--- src/rtl/matrix_stream_reader_if.sv ---
// Memory-read and element-stream signals of matrix_stream_reader.
// The reader attaches to the slave modport and its environment to the master modport.
interface matrix_stream_reader_if #(
  parameter int DATA_W = 8,
  parameter int ADDR_W = 6
);
  logic              start;
  logic [1:0]        mode;
  logic [ADDR_W-1:0] base_a;
  logic [ADDR_W-1:0] base_b;
  logic [ADDR_W-1:0] mem_a_addr;
  logic [ADDR_W-1:0] mem_b_addr;
  logic              mem_rd_en;
  logic [DATA_W-1:0] mem_a_rdata;
  logic [DATA_W-1:0] mem_b_rdata;
  logic [DATA_W-1:0] out_a;
  logic [DATA_W-1:0] out_b;
  logic              out_valid;
  logic              out_ready;
  logic              out_last;
  logic              busy;
  logic              done;

  modport master (
    output start, mode, base_a, base_b, mem_a_rdata, mem_b_rdata, out_ready,
    input  mem_a_addr, mem_b_addr, mem_rd_en, out_a, out_b, out_valid, out_last, busy, done
  );

  modport slave (
    input  start, mode, base_a, base_b, mem_a_rdata, mem_b_rdata, out_ready,
    output mem_a_addr, mem_b_addr, mem_rd_en, out_a, out_b, out_valid, out_last, busy, done
  );
endinterface

--- src/rtl/matrix_stream_reader.sv ---
// Streams an N x N matrix pair (A, B) element by element from two memories.
// Each matrix is read row-major or column-major: one FETCH, CAPTURE, HOLD pass per element.
module matrix_stream_reader #(
  parameter int DATA_W = 8,
  parameter int N      = 5,
  parameter int ADDR_W = 6
) (
  input logic                  clk,
  input logic                  reset,
  matrix_stream_reader_if.slave bus
);

  localparam logic [2:0] S_IDLE    = 3'd0;
  localparam logic [2:0] S_FETCH   = 3'd1;
  localparam logic [2:0] S_CAPTURE = 3'd2;
  localparam logic [2:0] S_HOLD    = 3'd3;
  localparam logic [2:0] S_DONE    = 3'd4;

  localparam logic [3:0] LAST_IDX = 4'(N - 1);

  logic [2:0]        r_state;
  logic [1:0]        r_mode;
  logic [ADDR_W-1:0] r_base_a;
  logic [ADDR_W-1:0] r_base_b;
  logic [ADDR_W-1:0] r_addr_a;
  logic [ADDR_W-1:0] r_addr_b;
  logic [3:0]        r_row;
  logic [3:0]        r_col;
  logic [DATA_W-1:0] r_out_a;
  logic [DATA_W-1:0] r_out_b;
  logic              r_out_last;

  logic [3:0]        w_row_nxt;
  logic [3:0]        w_col_nxt;
  logic [1:0]        w_mode;
  logic [ADDR_W-1:0] w_base_a;
  logic [ADDR_W-1:0] w_base_b;
  logic [ADDR_W-1:0] w_off_rm;
  logic [ADDR_W-1:0] w_off_cm;
  logic [ADDR_W-1:0] w_addr_a;
  logic [ADDR_W-1:0] w_addr_b;
  logic              w_at_end;

  // Address of the element about to be fetched; in IDLE the live inputs are used so
  // the first address is ready in the same edge that captures them.
  always_comb begin
    w_at_end = (r_row == LAST_IDX) && (r_col == LAST_IDX);
    if (r_state == S_IDLE) begin
      w_row_nxt = '0;
      w_col_nxt = '0;
      w_mode    = bus.mode;
      w_base_a  = bus.base_a;
      w_base_b  = bus.base_b;
    end else begin
      w_mode   = r_mode;
      w_base_a = r_base_a;
      w_base_b = r_base_b;
      if (r_col == LAST_IDX) begin
        w_col_nxt = '0;
        w_row_nxt = r_row + 4'd1;
      end else begin
        w_col_nxt = r_col + 4'd1;
        w_row_nxt = r_row;
      end
    end
    w_off_rm = ADDR_W'(w_row_nxt) * ADDR_W'(N) + ADDR_W'(w_col_nxt);
    w_off_cm = ADDR_W'(w_col_nxt) * ADDR_W'(N) + ADDR_W'(w_row_nxt);
    w_addr_a = w_base_a + (w_mode[0] ? w_off_cm : w_off_rm);
    w_addr_b = w_base_b + (w_mode[1] ? w_off_cm : w_off_rm);
  end

  always_ff @(posedge clk) begin
    if (reset) begin
      r_state    <= S_IDLE;
      r_mode     <= '0;
      r_base_a   <= '0;
      r_base_b   <= '0;
      r_addr_a   <= '0;
      r_addr_b   <= '0;
      r_row      <= '0;
      r_col      <= '0;
      r_out_a    <= '0;
      r_out_b    <= '0;
      r_out_last <= 1'b0;
    end else begin
      case (r_state)
        S_IDLE: begin
          if (bus.start) begin
            r_mode   <= bus.mode;
            r_base_a <= bus.base_a;
            r_base_b <= bus.base_b;
            r_row    <= '0;
            r_col    <= '0;
            r_addr_a <= w_addr_a;
            r_addr_b <= w_addr_b;
            r_state  <= S_FETCH;
          end
        end
        S_FETCH: begin
          r_state <= S_CAPTURE;
        end
        S_CAPTURE: begin
          r_out_a    <= bus.mem_a_rdata;
          r_out_b    <= bus.mem_b_rdata;
          r_out_last <= w_at_end;
          r_state    <= S_HOLD;
        end
        S_HOLD: begin
          // Indices and addresses only advance on an accepted transfer.
          if (bus.out_ready) begin
            if (r_out_last) begin
              r_state <= S_DONE;
            end else begin
              r_row    <= w_row_nxt;
              r_col    <= w_col_nxt;
              r_addr_a <= w_addr_a;
              r_addr_b <= w_addr_b;
              r_state  <= S_FETCH;
            end
          end
        end
        S_DONE: begin
          r_state <= S_IDLE;
        end
        default: begin
          r_state <= S_IDLE;
        end
      endcase
    end
  end

  assign bus.mem_a_addr = r_addr_a;
  assign bus.mem_b_addr = r_addr_b;
  assign bus.mem_rd_en  = (r_state == S_FETCH);
  assign bus.out_a      = r_out_a;
  assign bus.out_b      = r_out_b;
  assign bus.out_last   = r_out_last;
  assign bus.out_valid  = (r_state == S_HOLD);
  assign bus.busy       = (r_state != S_IDLE);
  assign bus.done       = (r_state == S_DONE);

endmodule

--- src/flat_wrapper.sv ---
// flat-port wrapper written by rule: the top's interface ports become plain ports
module matrix_stream_reader_flat 
#(
  parameter int DATA_W = 8,
  parameter int N      = 5,
  parameter int ADDR_W = 6
)
  (clk, reset, bus_start, bus_mode, bus_base_a, bus_base_b, bus_mem_a_rdata, bus_mem_b_rdata, bus_out_ready, bus_mem_a_addr, bus_mem_b_addr, bus_mem_rd_en, bus_out_a, bus_out_b, bus_out_valid, bus_out_last, bus_busy, bus_done);
  matrix_stream_reader_if #(.DATA_W(DATA_W), .ADDR_W(ADDR_W)) bus_i ();
  input logic clk;
  input logic reset;
  input wire logic [$bits(bus_i.start)-1:0] bus_start;
  input wire logic [$bits(bus_i.mode)-1:0] bus_mode;
  input wire logic [$bits(bus_i.base_a)-1:0] bus_base_a;
  input wire logic [$bits(bus_i.base_b)-1:0] bus_base_b;
  input wire logic [$bits(bus_i.mem_a_rdata)-1:0] bus_mem_a_rdata;
  input wire logic [$bits(bus_i.mem_b_rdata)-1:0] bus_mem_b_rdata;
  input wire logic [$bits(bus_i.out_ready)-1:0] bus_out_ready;
  output wire logic [$bits(bus_i.mem_a_addr)-1:0] bus_mem_a_addr;
  output wire logic [$bits(bus_i.mem_b_addr)-1:0] bus_mem_b_addr;
  output wire logic [$bits(bus_i.mem_rd_en)-1:0] bus_mem_rd_en;
  output wire logic [$bits(bus_i.out_a)-1:0] bus_out_a;
  output wire logic [$bits(bus_i.out_b)-1:0] bus_out_b;
  output wire logic [$bits(bus_i.out_valid)-1:0] bus_out_valid;
  output wire logic [$bits(bus_i.out_last)-1:0] bus_out_last;
  output wire logic [$bits(bus_i.busy)-1:0] bus_busy;
  output wire logic [$bits(bus_i.done)-1:0] bus_done;
  assign bus_i.start = bus_start;
  assign bus_i.mode = bus_mode;
  assign bus_i.base_a = bus_base_a;
  assign bus_i.base_b = bus_base_b;
  assign bus_i.mem_a_rdata = bus_mem_a_rdata;
  assign bus_i.mem_b_rdata = bus_mem_b_rdata;
  assign bus_i.out_ready = bus_out_ready;
  assign bus_mem_a_addr = bus_i.mem_a_addr;
  assign bus_mem_b_addr = bus_i.mem_b_addr;
  assign bus_mem_rd_en = bus_i.mem_rd_en;
  assign bus_out_a = bus_i.out_a;
  assign bus_out_b = bus_i.out_b;
  assign bus_out_valid = bus_i.out_valid;
  assign bus_out_last = bus_i.out_last;
  assign bus_busy = bus_i.busy;
  assign bus_done = bus_i.done;
  matrix_stream_reader #(.DATA_W(DATA_W), .N(N), .ADDR_W(ADDR_W)) u_core (.clk(clk), .reset(reset), .bus(bus_i));
endmodule
--- config.mk ---
export PLATFORM = asap7
export DESIGN_NAME = matrix_stream_reader_flat
export DESIGN_NICKNAME = d
export VERILOG_FILES = /design/src/rtl/matrix_stream_reader_if.sv /design/src/rtl/matrix_stream_reader.sv /design/src/flat_wrapper.sv
export SDC_FILE = /design/constraint.sdc
export NUM_CORES = 1
export LEC_CHECK = 0
export BUFFER_PORTS_ARGS = -buffer_cell BUFx4_ASAP7_75t_R
export CAP_MARGIN = 40
export CORE_MARGIN = 3
export CORE_UTILIZATION = 52
export CORNER = WC
export DETAILED_ROUTE_END_ITERATION = 16
export PLACE_DENSITY = 0.78
export SLEW_MARGIN = 30
export SYNTH_ARGS = -nofsm -noshare
export SYNTH_HDL_FRONTEND = slang
export SYNTH_SLANG_ARGS = --single-unit
--- constraint.sdc ---
# times in ps, capacitances in fF
create_clock -name clk -period 960 [get_ports clk]
set_input_delay 192 -clock clk [delete_from_list [all_inputs] [get_ports clk]]
set_output_delay 192 -clock clk [all_outputs]
set_load 10 [all_outputs]
--- asap7_excerpts/config.mk ---
# Some lines of asap7/config.mk
# A value set with ?= is a default, which the design's own settings replace.
export DONT_USE_CELLS          = *x1p*_ASAP7* *xp*_ASAP7*
export DONT_USE_CELLS          += SDF* ICG*
export IO_PLACER_H             ?= M4
export IO_PLACER_V             ?= M5
export PLACE_DENSITY ?= 0.60
export MIN_ROUTING_LAYER       ?= M2
export MIN_CLK_ROUTING_LAYER   ?= M4
export MAX_ROUTING_LAYER       ?= M7
--- asap7_excerpts/tech.lef ---
# Some lines of asap7/lef/asap7_tech_1x_201209.lef
LAYER M1
  TYPE ROUTING ;
  DIRECTION VERTICAL ;
  PITCH 0.036 ;
  WIDTH 0.018 ;
END M1
LAYER M2
  TYPE ROUTING ;
  DIRECTION HORIZONTAL ;
  WIDTH 0.018 ;
  PITCH 0.045 0.036 ;
END M2
LAYER M3
  TYPE ROUTING ;
  DIRECTION VERTICAL ;
  PITCH 0.036 ;
  WIDTH 0.018 ;
END M3
LAYER M4
  TYPE ROUTING ;
  DIRECTION HORIZONTAL ;
  PITCH 0.048 ;
  WIDTH 0.024 ;
END M4
LAYER M5
  TYPE ROUTING ;
  DIRECTION VERTICAL ;
  PITCH 0.048 ;
  WIDTH 0.024 ;
END M5
LAYER M6
  TYPE ROUTING ;
  DIRECTION HORIZONTAL ;
  PITCH 0.064 ;
  WIDTH 0.032 ;
END M6
LAYER M7
  TYPE ROUTING ;
  DIRECTION VERTICAL ;
  PITCH 0.064 ;
  WIDTH 0.032 ;
  TYPE ROUTING ;
  DIRECTION VERTICAL ;
END M7
# Some lines of asap7/lef/asap7sc7p5t_28_R_1x_220121a.lef
SITE asap7sc7p5t
  CLASS CORE ;
  SIZE 0.054 BY 0.270 ;
END asap7sc7p5t
--- asap7_excerpts/setRC.tcl ---
# Some lines of asap7/setRC.tcl
# kohm/um and fF/um, for estimates until the routed wires are extracted.
set_layer_rc -layer M2 -resistance 4.62311E-02 -capacitance 1.84542E-01
set_layer_rc -layer M3 -resistance 3.63251E-02 -capacitance 1.53955E-01
set_layer_rc -layer M4 -resistance 2.03083E-02 -capacitance 1.89434E-01
set_layer_rc -layer M5 -resistance 1.93005E-02 -capacitance 1.71593E-01
set_layer_rc -layer M6 -resistance 1.18619E-02 -capacitance 1.76146E-01
set_layer_rc -layer M7 -resistance 1.25311E-02 -capacitance 1.47030E-01
set_wire_rc -signal -resistance 3.23151E-02 -capacitance 1.73323E-01
set_wire_rc -clock -resistance 5.13971E-02 -capacitance 1.44549E-01
--- asap7_excerpts/cells.lib ---
/* An excerpt, not the whole library; the values are those that the flow read. It holds, for a
   selection of cell families, the type with the most instances after synthesis of the first run.
   Some cells of the worst setup path after synthesis of the first run are included. Delay tables
   are given for some arcs of that path. Of an arc's conditions, only those that set its delay on
   the path are kept. Units and nominal conditions, the same in each file, are given once.
   Everything else is left out. */
/* asap7/lib/NLDM/asap7sc7p5t_AO_RVT_SS_nldm_211120.lib.gz */
library (asap7sc7p5t_AO_RVT_SS_nldm_211120) {
  delay_model : table_lookup;
  capacitive_load_unit (1,ff);
  leakage_power_unit : "1pW";
  time_unit : "1ps";
  voltage_unit : "1V";
  nom_temperature : 100;
  nom_voltage : 0.63;
  operating_conditions (PVT_0P63V_100C) {
    process : 1;
    temperature : 100;
    voltage : 0.63;
  }
  lu_table_template (delay_template_7x7_x1) {
    variable_1 : input_net_transition;
    variable_2 : total_output_net_capacitance;
  }
  cell (AO21x1_ASAP7_75t_R) {
    area : 0.08748;
    pin (Y) {
      direction : output;
      function : "(A1 * A2) + (B)";
      timing () {
        related_pin : "B";
        timing_sense : positive_unate;
        timing_type : combinational;
        when : "(!A1 * A2)";
        cell_fall (delay_template_7x7_x1) {
          index_1 ("5, 10, 20, 40, 80, 160, 320");
          index_2 ("0.72, 1.44, 2.88, 5.76, 11.52, 23.04, 46.08");
          values ( \
            "31.2939, 35.9284, 43.8623, 58.3496, 86.4216, 142.189, 253.517", \
            "32.5565, 37.1781, 45.1118, 59.6041, 87.6796, 143.442, 254.774", \
            "34.9007, 39.5338, 47.4676, 61.9615, 90.0488, 145.816, 257.153", \
            "39.6074, 44.2429, 52.202, 66.7101, 94.7986, 150.574, 261.908", \
            "46.4002, 51.3717, 59.6695, 74.382, 102.516, 158.295, 269.628", \
            "56.1711, 61.4026, 69.9784, 84.9869, 113.421, 169.265, 280.581", \
            "69.7435, 75.4813, 84.6152, 100.108, 128.731, 184.926, 296.471" \
          );
        }
      }
    }
    pin (A1) {
      direction : input;
      capacitance : 0.514506;
    }
    pin (A2) {
      direction : input;
      capacitance : 0.528252;
    }
    pin (B) {
      direction : input;
      capacitance : 0.529141;
    }
  }
}
/* asap7/lib/NLDM/asap7sc7p5t_INVBUF_RVT_SS_nldm_220122.lib.gz */
library (asap7sc7p5t_INVBUF_RVT_SS_nldm_211120) {
  lu_table_template (delay_template_7x7_x1) {
    variable_1 : input_net_transition;
    variable_2 : total_output_net_capacitance;
  }
  cell (BUFx2_ASAP7_75t_R) {
    area : 0.0729;
    leakage_power () {
      value : 1885.9;
    }
    pin (Y) {
      direction : output;
      function : "A";
    }
    pin (A) {
      direction : input;
      capacitance : 0.5065;
    }
  }
  cell (INVx1_ASAP7_75t_R) {
    area : 0.04374;
    pin (Y) {
      direction : output;
      function : "!A";
      timing () {
        related_pin : "A";
        timing_sense : negative_unate;
        timing_type : combinational;
        cell_fall (delay_template_7x7_x1) {
          index_1 ("5, 10, 20, 40, 80, 160, 320");
          index_2 ("0.72, 1.44, 2.88, 5.76, 11.52, 23.04, 46.08");
          values ( \
            "8.10077, 11.6397, 18.61, 32.5206, 60.4052, 116.053, 227.272", \
            "10.0385, 13.475, 20.5114, 34.4091, 62.2385, 117.783, 229.035", \
            "13.3213, 17.2632, 24.2587, 38.2193, 66.037, 121.527, 232.688", \
            "17.9629, 23.5335, 31.9242, 45.8725, 73.6283, 129.002, 240.03", \
            "24.2246, 32.2549, 44.0278, 61.344, 89.3587, 144.255, 254.776", \
            "32.7812, 43.8698, 60.0924, 84.6722, 119.795, 176.055, 286.655", \
            "43.8774, 59.4999, 82.2933, 116.631, 166.354, 236.966, 349.355" \
          );
        }
      }
    }
    pin (A) {
      direction : input;
      capacitance : 0.578766;
    }
  }
}
/* asap7/lib/NLDM/asap7sc7p5t_SEQ_RVT_SS_nldm_220123.lib */
library (asap7sc7p5t_SEQ_RVT_SS_nldm_220123) {
  cell (DFFHQNx1_ASAP7_75t_R) {
    area : 0.2916;
    leakage_power () {
      value : 3148.24;
    }
    pin (QN) {
      direction : output;
      function : "IQN";
    }
    pin (CLK) {
      direction : input;
      capacitance : 0.446638;
    }
    pin (D) {
      direction : input;
      capacitance : 0.524726;
    }
    ff (IQN,IQNN) {
      clocked_on : "CLK";
      next_state : "!D";
    }
  }
}
/* asap7/lib/NLDM/asap7sc7p5t_SIMPLE_RVT_SS_nldm_211120.lib.gz */
library (asap7sc7p5t_SIMPLE_RVT_SS_nldm_211120) {
  lu_table_template (delay_template_7x7_x1) {
    variable_1 : input_net_transition;
    variable_2 : total_output_net_capacitance;
  }
  cell (FAx1_ASAP7_75t_R) {
    area : 0.20412;
    pin (CON) {
      direction : output;
      function : "(!A * !B) + (!A * !CI) + (!B * !CI)";
    }
    pin (SN) {
      direction : output;
      function : "(A * B * !CI) + (A * !B * CI) + (!A * B * CI) + (!A * !B * !CI)";
      timing () {
        related_pin : "CON";
        timing_sense : negative_unate;
        timing_type : combinational_fall;
        when : "(A * B * !CI)";
        cell_fall (delay_template_7x7_x1) {
          index_1 ("5, 10, 20, 40, 80, 160, 320");
          index_2 ("0.72, 1.44, 2.88, 5.76, 11.52, 23.04, 46.08");
          values ( \
            "12.6039, 17.5573, 27.3107, 46.6968, 85.3799, 162.684, 317.284", \
            "14.3896, 19.342, 29.1364, 48.5374, 87.2172, 164.574, 319.148", \
            "18.0133, 22.9981, 32.7617, 52.1549, 90.8735, 168.256, 322.784", \
            "24.0216, 30.1571, 40.2189, 59.6543, 98.2342, 175.656, 330.342", \
            "32.0357, 40.5144, 53.7964, 74.6572, 113.298, 190.663, 344.961", \
            "42.3928, 54.2927, 72.6105, 100.436, 142.833, 220.702, 375.271", \
            "56.4104, 72.7694, 98.4662, 136.505, 194.663, 280.695, 434.569" \
          );
        }
      }
    }
    pin (A) {
      direction : input;
      capacitance : 1.68142;
    }
    pin (B) {
      direction : input;
      capacitance : 1.83977;
    }
    pin (CI) {
      direction : input;
      capacitance : 1.3961;
    }
  }
  cell (NAND2x1_ASAP7_75t_R) {
    area : 0.08748;
    leakage_power () {
      value : 1019.9;
    }
    pin (Y) {
      direction : output;
      function : "(!A) + (!B)";
    }
    pin (A) {
      direction : input;
      capacitance : 0.924899;
    }
    pin (B) {
      direction : input;
      capacitance : 0.924444;
    }
  }
}
The excerpt's cells in the synthesized netlist of the first run
{ "synth_cells_by_type": {"columns": ["cell_type", "count", "area_um2"], "rows": [
  ["NAND2x1", 55, 4.811],
  ["DFFHQNx1", 54, 15.746],
  ["BUFx2", 53, 3.864],
  ["INVx1", 50, 2.187],
  ["FAx1", 13, 2.654],
  ["AO21x1", 13, 1.137],
  ["other types (28)", 204, 23.211],
  ["total", 442, 53.611]
]} }

Worst setup path after synthesis of the first run, arc by arc
Ideal clock, no wire load.
{ "synth_launch": {"path_type": "register to register", "launch_clock_arrival_ps": 0.0} }
{ "synth_path_arcs": {"columns": ["cell_type", "pins", "edge_in_out", "in_slew_ps", "fanout", "load_fF", "cell_delay_ps"], "rows": [
  ["DFFHQNx1", "CLK to QN", "rise to rise", 0.0, 6, 3.93, 95.0],
  ["AND3x1", "B to Y", "rise to rise", 72.8, 1, 1.12, 51.7],
  ["BUFx6f", "A to Y", "rise to rise", 27.0, 8, 7.19, 33.8],
  ["INVx5", "A to Y", "rise to fall", 23.4, 7, 6.48, 17.2],
  ["BUFx12f", "A to Y", "fall to fall", 18.4, 10, 7.39, 29.5],
  ["BUFx3", "A to Y", "fall to fall", 14.3, 10, 8.22, 41.3],
  ["BUFx3", "A to Y", "fall to fall", 34.3, 10, 7.69, 47.4],
  ["BUFx3", "A to Y", "fall to fall", 32.8, 10, 14.46, 58.4],
  ["AND2x2", "A to Y", "fall to fall", 54.4, 1, 1.68, 47.5],
  ["FAx1", "A to SN", "fall to fall", 17.7, 1, 1.84, 95.6],
  ["FAx1", "B to CON", "fall to rise", 68.3, 1, 1.39, 59.0],
  ["FAx1", "CON to SN", "rise to fall", 79.7, 2, 0.87, 33.8],
  ["AND2x2", "A to Y", "fall to fall", 51.6, 1, 0.53, 42.8],
  ["AO21x1", "B to Y", "fall to fall", 12.2, 1, 1.68, 39.0],
  ["FAx1", "A to CON", "fall to rise", 25.4, 1, 0.58, 33.3],
  ["INVx1", "A to Y", "rise to fall", 52.5, 1, 1.40, 25.9],
  ["FAx1", "CI to CON", "fall to rise", 26.9, 1, 0.78, 35.0],
  ["XOR2x2", "A to Y", "rise to fall", 60.0, 2, 1.68, 53.3],
  ["OR3x1", "C to Y", "fall to fall", 20.1, 1, 0.43, 44.1],
  ["AO32x1", "A3 to Y", "fall to fall", 15.9, 1, 0.59, 46.5],
  ["BUFx3", "A to Y", "fall to fall", 19.5, 1, 0.52, 27.7]
]} }
{ "synth_path_end": {"arrival_time_ps": 957.7, "t_required_ps": 951.8, "path_slack_ps": -6.0} }

==> results of run 1 <==
## cell usage after synthesis, types with 10 or more instances
master,n,area (µm²)
NAND2x1,55,4.81
BUFx3,11,0.962
DFFHQNx1,54,15.7
FAx1,13,2.65
AND3x1,11,0.962
AND2x2,21,1.84
XNOR2x2,10,1.60
NOR2x1,15,1.31
OA21x2,20,2.04
AO21x1,13,1.14
OA211x2,40,4.67
INVx1,50,2.19
BUFx2,53,3.86
## repair_timing
item                                    CTS  global route
endpoints found under the setup margin    0             3
setup buffers                             0             3
resized for setup                         0             2
## final cells by class
| cell class | instances | area share, % |
|---|---|---|
| timing repair buffer | 79 | 13.4 |
| clock inverter | 1 | 0.124 |
| multi-input combinational | 269 | 51.3 |
| inverter | 51 | 3.95 |
| clock buffer | 6 | 0.821 |
| tap | 72 | 3.58 |
| sequential | 54 | 26.9 |
## layout by cell type, fill, tap and decap left out, drive strengths merged, types with 5 or more instances in the layout
cell type / count
OAI21: 8
XNOR2: 11
BUF: 85
INV: 52
DFFHQN: 54
AND3: 11
AND4: 5
AO32: 6
AND2: 21
FA: 13
OA21: 20
XOR2: 9
NOR2: 15
OA211: 40
OR3: 8
NAND2: 58
AOI21: 6
AO21: 13
## per-stage QoR
stage                     instances  power, W  setup slack, ps  utilization [%]
after floorplan                 442  0.000134             5.66                -
after CTS                       529  0.000164             15.6             59.5
after detailed placement        522  0.000143             25.2             58.9
after global placement          520  0.000142             44.1             58.6
after global routing            532  0.000168             2.96             59.7
final                           532  0.000163             28.0             59.7
## worst max-delay path, stage by stage, from the launching register on
cell	delay (ps)
DFFHQNx2	131
BUFx2	57
OR3x1	63
XNOR2x2	54
XOR2x2	52
AND2x2	32
FAx1	98
FAx1	107
AND2x2	48
AO21x1	40
FAx1	37
INVx1	28
FAx1	37
XOR2x2	54
OR3x1	46
AO32x1	49
## power by group
part	total, W	internal [W]	switching (W)
logic	0.0000744	0.0000303	0.0000434
registers	0.0000658	0.0000619	0.00000376
clock network	0.0000226	0.00000609	0.0000165
total	0.000163	0.0000984	0.0000637
## path summary, 6_finish.rpt
| check | cells past startpoint | endpoint | startpoint | slack (ps) |
|---|---|---|---|---|
| worst max-delay path | 15 | u_core.bus.mem_a_addr[5] | u_core.r_col[0] | 28 |
| worst min-delay path | 1 | u_core.bus.mem_b_addr[0] | u_core.bus.mem_b_addr[0] | 85 |
| worst max register to register | 15 | u_core.bus.mem_a_addr[5] | u_core.r_col[0] | 28 |
| worst min register to register | 1 | u_core.bus.mem_b_addr[0] | u_core.bus.mem_b_addr[0] | 85 |
## per-layer routing
layer  wire length (µm)  share of wire (%)
M6                    0                  0
M4                  130                 12
M7                    0                  0
M5                   42                3.8
M3                  476                 43
M2                  454                 41
## state kept, by name, indices dropped and copies added (netlist names), 3 cells and up
name,flops
u_core.r_col,4
u_core.bus.mem_a_addr,6
u_core.bus.mem_b_addr,6
u_core.bus.out_a,8
u_core.r_base_a,6
u_core.r_state,3
u_core.bus.out_b,8
u_core.r_row,4
u_core.r_base_b,6
## cell families after synthesis
kind of cell	Yosys count	share of synthesized area [%]
and+or+nand+nor	133	23.0
buffers and inverters	119	14.6
AOI/OAI and AO/OA	100	21.3
DFF	54	29.4
xor gates and xnor gates	20	6.01
adders and majority gates	16	5.68
==> results.json, run 1 <==
{
  "cts_tree": "built",
  "die_area_um2": 261,
  "worstMarginPinSlew_ps": 196,
  "start_kind": "register",
  "grt_max_degree": 29,
  "yosysWarnings": 1,
  "finalHoldViolations": 0,
  "drv_cap": 0,
  "clock_sinks": 54,
  "die_height_um": 16.2,
  "hpwl_um": 879,
  "status": "finished, final reports clean",
  "vias": 3604,
  "min_path_type": "reg2reg",
  "num-nets-final": 507,
  "avgSynthCellArea_um2": 0.121,
  "synthCells": 442,
  "crit_fanout": 7,
  "finalSetupTns_ps": 0,
  "routed_wirelength_um": 1100,
  "hold_ws_ps": 84.6,
  "leakage_nw": 773,
  "grt_use_m4_pct": 2.25,
  "clk_pin_slew_ps": 73,
  "portBuffers": 66,
  "fmax_ghz": 1.07,
  "drtPass1Iterations": 4,
  "slew_headroom_pct": 38.7,
  "cp-end-kind": "register",
  "ys_async_sr_fraction_pct": 0,
  "numCtsBuffers": 5,
  "die_w_um": 16.2,
  "clkLatencyLatePin_ps": 89,
  "grt_pass1_vias": 3364,
  "drtIter0Drc": 101,
  "period_share_pct": 97.1,
  "viasPerCell": 6.77,
  "htree_levels": 2,
  "placed_cell_area_um2": 57.8,
  "required_ps": 1051,
  "clock_skew_ps": 9.79,
  "synth-seq-cells": 54,
  "clk_path_buf_depth": 2,
  "final_area_um2": 58.6,
  "power_density_nw_per_um2": 2780,
  "gp_congestion": 0.562,
  "syn_area_um2": 53.6,
  "finalSetupViolations": 0,
  "multi_input_area_um2": 30.0,
  "diodes": 0,
  "path_class": "reg2reg",
  "yosysUniqueCellTypes": 34,
  "grt_pass1_wl_um": 1720,
  "io-pin-count": 67,
  "grt.total_usage_pct": 4.95,
  "synthToLayoutAreaGrowth_pct": 9.35,
  "core_area_um2": 98.2,
  "ir_drop_uv": 1080,
  "grt_util_m3_pct": 8.86,
  "drt-wirelength-per-cell_um": 2.08,
  "crit_arrival_ps": 1023,
  "rsz0062_at_grt": "false",
  "postCtsHoldBufs": 0,
  "cts-root-buf": "BUFx2",
  "area.sequential_um2": 15.8,
  "rows": 36,
  "final.fill_count": 515,
  "initial_core_util_pct": 54.6,
  "ant_nets": 0,
  "grt_busiest_layer": "M2",
  "synth_nets": 489,
  "final.min_clock_period_ps": 932,
  "synth_flop_cell": "DFFHQNx1",
  "drc_errors": 0,
  "drive_gt1_share_pct": 43.9,
  "use_m2_pct": 11.7,
  "slew_violations": 0,
  "grt_overflow": 0,
  "ys_seq_area_share_pct": 29.4
}
Note: power is estimated with default switching activity, not from simulation.
==> inputs of run 2 (changes only) <==
--- a/config.mk
+++ b/config.mk
@@ -7,6 +7,7 @@
 export LEC_CHECK = 0
 export BUFFER_PORTS_ARGS = -buffer_cell BUFx4_ASAP7_75t_R
 export CAP_MARGIN = 40
+export CORE_ASPECT_RATIO = 1.75
 export CORE_MARGIN = 3
 export CORE_UTILIZATION = 52
 export CORNER = WC
==> run 2 against run 1 <==
Net effect: core utilization is 0.48 points higher; wire length shrank 1.4%; register-to-register slack improved by 17 ps; via count shrank 2.7%; final cell count up 4.3%; flip-flop and latch count did not move.
==> results.json, run 2 (synthesized netlist as in run 1, its figures left out) <==
{
  "status": "finished, final reports clean",
  "drc_errors": 0,
  "hpwl_um": 891,
  "path_class": "reg2reg",
  "ctsResizeCount": 0,
  "fmax_ghz": 1.09,
  "finalHoldViolations": 0,
  "min_to": "u_core.bus.mem_a_addr[0]",
  "crit_fanout": 12,
  "postCtsHoldBufs": 0,
  "path_delay_family": "adder cells",
  "htree_levels": 2,
  "finalSetupViolations": 0,
  "io-pin-count": 67,
  "required_ps": 1045,
  "worstMarginPinSlew_ps": 198,
  "worstPathCellList": "BUFx2 > OR3x1 > XNOR2x2 > XOR2x2 > AND2x2 > FAx1 > FAx1 > AND2x2 > AO21x1 > FAx1 > INVx1 > FAx1 > XOR2x2 > OR3x1 > AO32x1",
  "postLayoutCoreUtil_pct": 60.2,
  "placed_cell_area_um2": 58.3,
  "crit_top_cell": "FAx1",
  "crit_buf_inv": 2,
  "wl_m3_um": 563,
  "grt.total_usage_pct": 4.95,
  "hold_path_depth": 1,
  "grt_overflow": 0,
  "viasPerCell": 6.32,
  "min_path_type": "reg2reg",
  "diodes": 0,
  "portBuffers": 66,
  "slew_violations": 0,
  "ant_nets": 0,
  "worst-r2r-cell-count": 15,
  "cts-root-buf": "BUFx4",
  "clk_path_buf_depth": 2,
  "grt_pass1_vias": 3436,
  "cpPeakStageDelay_ps": 105,
  "stdcell_count": 555,
  "rsz0062_at_grt": "false",
  "numCtsBuffers": 5,
  "final.min_clock_period_ps": 916,
  "cp_slowest_cell": "FAx1",
  "final_common_cell": "BUFx4",
  "cp-end-kind": "register",
  "synthToLayoutAreaGrowth_pct": 10.8,
  "clk_pin_slew_ps": 46,
  "leakage_nw": 774,
  "drive_gt1_share_pct": 43.4,
  "die_height_um": 19.4,
  "clock_sinks": 54,
  "start_kind": "register",
  "power_density_nw_per_um2": 2790,
  "drtPass1Iterations": 3,
  "dp.cells": 545,
  "ir_drop_uv": 1090,
  "final_cell_mix": "BUFx4, NAND2x1, DFFHQNx1",
  "r2r-start": "u_core.r_col[0]",
  "reg2reg_to": "u_core.bus.mem_a_addr[5]",
  "clkLatencyLatePin_ps": 87,
  "core_area_um2": 98.7,
  "m2_length_um": 360,
  "r2r_slack_ps": 44,
  "wl_m4_um": 96,
  "grt_pass1_wl_um": 1720,
  "worstHoldStart": "u_core.bus.mem_a_addr[0]",
  "slew_headroom_pct": 38.2,
  "drv_cap": 0,
  "period_share_pct": 95.4,
  "die_w_um": 13.7,
  "vias": 3508,
  "rows": 48,
  "gp_congestion": 0.521,
  "grt_max_degree": 51,
  "clock_skew_ps": 7.29,
  "initial_core_util_pct": 54.3,
  "post-cts-setup-buffers": 0,
  "cts_tree": "built",
  "crit_arrival_ps": 1000,
  "routed_wirelength_um": 1090,
  "num-nets-final": 505,
  "drt-wirelength-per-cell_um": 1.96,
  "drtIter0Drc": 61,
  "final_area_um2": 59.4,
  "finalSetupTns_ps": 0,
  "finalPower_w": 0.000166,
  "die_area_um2": 266
}
run 2: cell count changes in the layout (fill, tap and decap cells not counted), sizes merged:
cell  delta
BUF      -2
INV      +1
run 2: where the power goes:
part           switching, W  total [W]  leakage, nW  internal [W]
registers        0.00000377  0.0000657          147     0.0000618
clock network     0.0000164  0.0000260         12.3    0.00000961
logic             0.0000431  0.0000741          615     0.0000304
run 2: how the worst max path moves through the flow:
stage / start / end / slack (ps) / depth (start not counted)
2_1_floorplan: u_core.r_state[1] / u_core.bus.mem_a_addr[5] / 6 / 19
3_3_place_gp: u_core.r_col[2] / u_core.bus.mem_b_addr[5] / 52 / 14
3_5_place_dp: u_core.r_col[0] / u_core.bus.mem_a_addr[5] / 51 / 15
4_1_cts: u_core.r_col[0] / u_core.bus.mem_a_addr[5] / 44 / 15
5_1_grt: u_core.r_col[0] / u_core.bus.mem_a_addr[5] / 21 / 15
6_report: u_core.r_col[0] / u_core.bus.mem_a_addr[5] / 44 / 15
run 2: cell type report:
type                       count  area, µm²
clock buffer                   6      0.627
clock inverter                 2      0.146
fill                         537       39.3
inverter                      51       2.30
multi-input combinational    269       30.0
sequential                    54       15.7
tap                           96       2.80
timing repair buffer          77       7.74
run 2: metal layers:
layer	vias up	GRT usage, %	part of all wire [%]
M4	40	1.83	8.8
M3	163	10.6	52
M2	1877	9.16	33
M7	-	0	0
M5	2	2.30	6.4
M1	1426	-	-
M6	0	0	0
run 2: per-stage QoR:
step	setup slack (ps)	hold slack [ps]
after floorplan	5.66	81.8
after global placement	51.8	85.5
after detailed placement	50.5	85.7
after CTS	44.2	86.8
after global routing	21.5	89.0
final	44.5	86.3
==> inputs of run 3 (changes only) <==
--- a/config.mk
+++ b/config.mk
@@ -9,10 +9,10 @@
 export CAP_MARGIN = 40
 export CORE_ASPECT_RATIO = 1.75
 export CORE_MARGIN = 3
-export CORE_UTILIZATION = 52
+export CORE_UTILIZATION = 62
 export CORNER = WC
 export DETAILED_ROUTE_END_ITERATION = 16
-export PLACE_DENSITY = 0.78
+export PLACE_DENSITY = 0.87
 export SLEW_MARGIN = 30
 export SYNTH_ARGS = -nofsm -noshare
 export SYNTH_HDL_FRONTEND = slang
==> constraint.sdc (replaced) <==
# times in ps, capacitances in fF
create_clock -name clk -period 1170 [get_ports clk]
set_input_delay 234 -clock clk [delete_from_list [all_inputs] [get_ports clk]]
set_output_delay 234 -clock clk [all_outputs]
set_load 10 [all_outputs]
==> run 3 against run 2 <==
Net effect: critical path depth increased by 2; fmax shrank 5.6%; core utilization is 11 points higher; register-to-register slack better by 160 ps; worst setup slack gained 160 ps; largest power group unchanged.
==> results.json, run 3 (synthesized netlist as in run 1, its figures left out) <==
{
  "drive_gt1_share_pct": 42.5,
  "drtPass1Iterations": 4,
  "portBuffers": 66,
  "grt_pass1_vias": 3432,
  "synthToLayoutAreaGrowth_pct": 9.60,
  "rsz0062_at_grt": "false",
  "finalHoldViolations": 0,
  "slew_violations": 0,
  "power_density_nw_per_um2": 2360,
  "post-cts-setup-buffers": 0,
  "hpwl_um": 869,
  "postCtsHoldBufs": 0,
  "final.fill_count": 426,
  "ant_nets": 0,
  "grt_overflow": 0,
  "grt_pass1_wl_um": 1700,
  "final.min_clock_period_ps": 970,
  "fmax_ghz": 1.03,
  "crit_fanout": 14,
  "drt-wirelength-per-cell_um": 1.99,
  "clock_skew_ps": 7.09,
  "htree_levels": 2,
  "finalSetupViolations": 0,
  "required_ps": 1254,
  "io-pin-count": 67,
  "grt.total_usage_pct": 5.46,
  "routed_wirelength_um": 1070,
  "ctsResizeCount": 0,
  "cp-end-kind": "register",
  "ir_drop_uv": 623,
  "cpPeakStageDelay_ps": 159,
  "rows": 44,
  "crit_top_cell": "FAx1",
  "m2_length_um": 347,
  "initial_core_util_pct": 64.8,
  "die_w_um": 13.0,
  "path_class": "reg2reg",
  "numCtsBuffers": 5,
  "setup_ws_ps": 200,
  "gp_congestion": 0.534,
  "worstMarginPinSlew_ps": 195,
  "place_ws_ps": 208,
  "period_share_pct": 82.9,
  "crit_arrival_ps": 1054,
  "start_kind": "register",
  "leakage_nw": 767,
  "wl_m4_um": 99,
  "finalSetupTns_ps": 0,
  "cp_slowest_cell": "DFFHQNx1",
  "r2r-start": "u_core.r_col[0]",
  "clkLatencyLatePin_ps": 87,
  "die_height_um": 18.3,
  "die_area_um2": 238,
  "wl_m3_um": 571,
  "core_area_um2": 82.8,
  "cts-root-buf": "BUFx4",
  "final_area_um2": 58.8,
  "cts_tree": "built",
  "r2r_slack_ps": 200,
  "clk_path_buf_depth": 2,
  "reg2reg_to": "u_core.bus.mem_a_addr[5]",
  "num-nets-final": 498,
  "drtIter0Drc": 102,
  "startpoint": "u_core.r_col[0]",
  "worstPathCellList": "NAND2x2 > OR5x1 > XNOR2x1 > NAND2x1 > XOR2x2 > XNOR2x2 > FAx1 > NOR2x1 > AO31x2 > FAx1 > INVx1 > FAx1 > INVx1 > FAx1 > XOR2x2 > OR3x1 > AO32x1",
  "crit_end": "u_core.bus.mem_a_addr[5]",
  "clk_pin_slew_ps": 48,
  "clock_sinks": 54,
  "status": "finished, final reports clean",
  "drv_cap": 0,
  "final_common_cell": "BUFx4",
  "placed_cell_area_um2": 57.5,
  "grt_max_degree": 51,
  "vias": 3509,
  "slew_headroom_pct": 39.0,
  "min_path_type": "reg2reg",
  "viasPerCell": 6.50,
  "drc_errors": 0,
  "worst-r2r-cell-count": 17,
  "final_cell_mix": "BUFx4, NAND2x1, DFFHQNx1",
  "diodes": 0
}
run 3: final cells by class:
type	instances	area, µm²	area share (%)
multi-input combinational	269	30.0	51.1
sequential	54	15.7	26.8
timing repair buffer	70	7.17	12.2
tap	88	2.57	4.37
inverter	51	2.32	3.95
clock buffer	6	0.714	1.22
clock inverter	2	0.190	0.323
run 3: critical path: cells and delay by family, from the launching register on:
family                     cells  cell delay [ps]
buffers and inverters          2               56
adders and majority gates      4              197
DFF                            1              159
AOI/OAI and AO/OA              2               87
and+or+nand+nor                5              252
xor gates and xnor gates       4              215
run 3: through the flow:
step	utilization (%)	hold WS [ps]	power, W	instances
2_1_floorplan	-	81.8	0.000110	442
3_3_place_gp	69.5	86.0	0.000116	530
3_5_place_dp	69.5	84.6	0.000117	530
4_1_cts	70.6	86.8	0.000139	538
5_1_grt	71.0	91.7	0.000143	540
6_report	71.0	87.3	0.000139	540
run 3: power by group:
group          total (W)  switching [W]  leakage [nW]  internal (W)
Sequential     0.0000540     0.00000319           147     0.0000507
Combinational  0.0000608      0.0000353           605     0.0000249
Clock          0.0000240      0.0000143          15.7    0.00000973
run 3: layer usage:
layer	track usage [%]	share of wire [%]	up-vias
M1	-	-	1414
M2	10.3	32	1908
M3	11.5	53	152
M4	2.22	9.2	35
M5	2.37	5.0	0
M6	0	0	0
M7	0	0	-
run 3: worst min path at each step:
| stage | start | to | depth (start not counted) |
|---|---|---|---|
| 6_report | u_core.bus.mem_b_addr[0] | u_core.bus.mem_b_addr[0] | 1 |
| 3_3_place_gp | u_core.bus.mem_b_addr[0] | u_core.bus.mem_b_addr[0] | 1 |
| 2_1_floorplan | u_core.bus.mem_a_addr[0] | u_core.bus.mem_a_addr[0] | 1 |
| 4_1_cts | u_core.bus.mem_a_addr[0] | u_core.bus.mem_a_addr[0] | 1 |
| 3_5_place_dp | u_core.bus.mem_a_addr[0] | u_core.bus.mem_a_addr[0] | 1 |
| 5_1_grt | u_core.bus.mem_a_addr[0] | u_core.bus.mem_a_addr[0] | 1 |
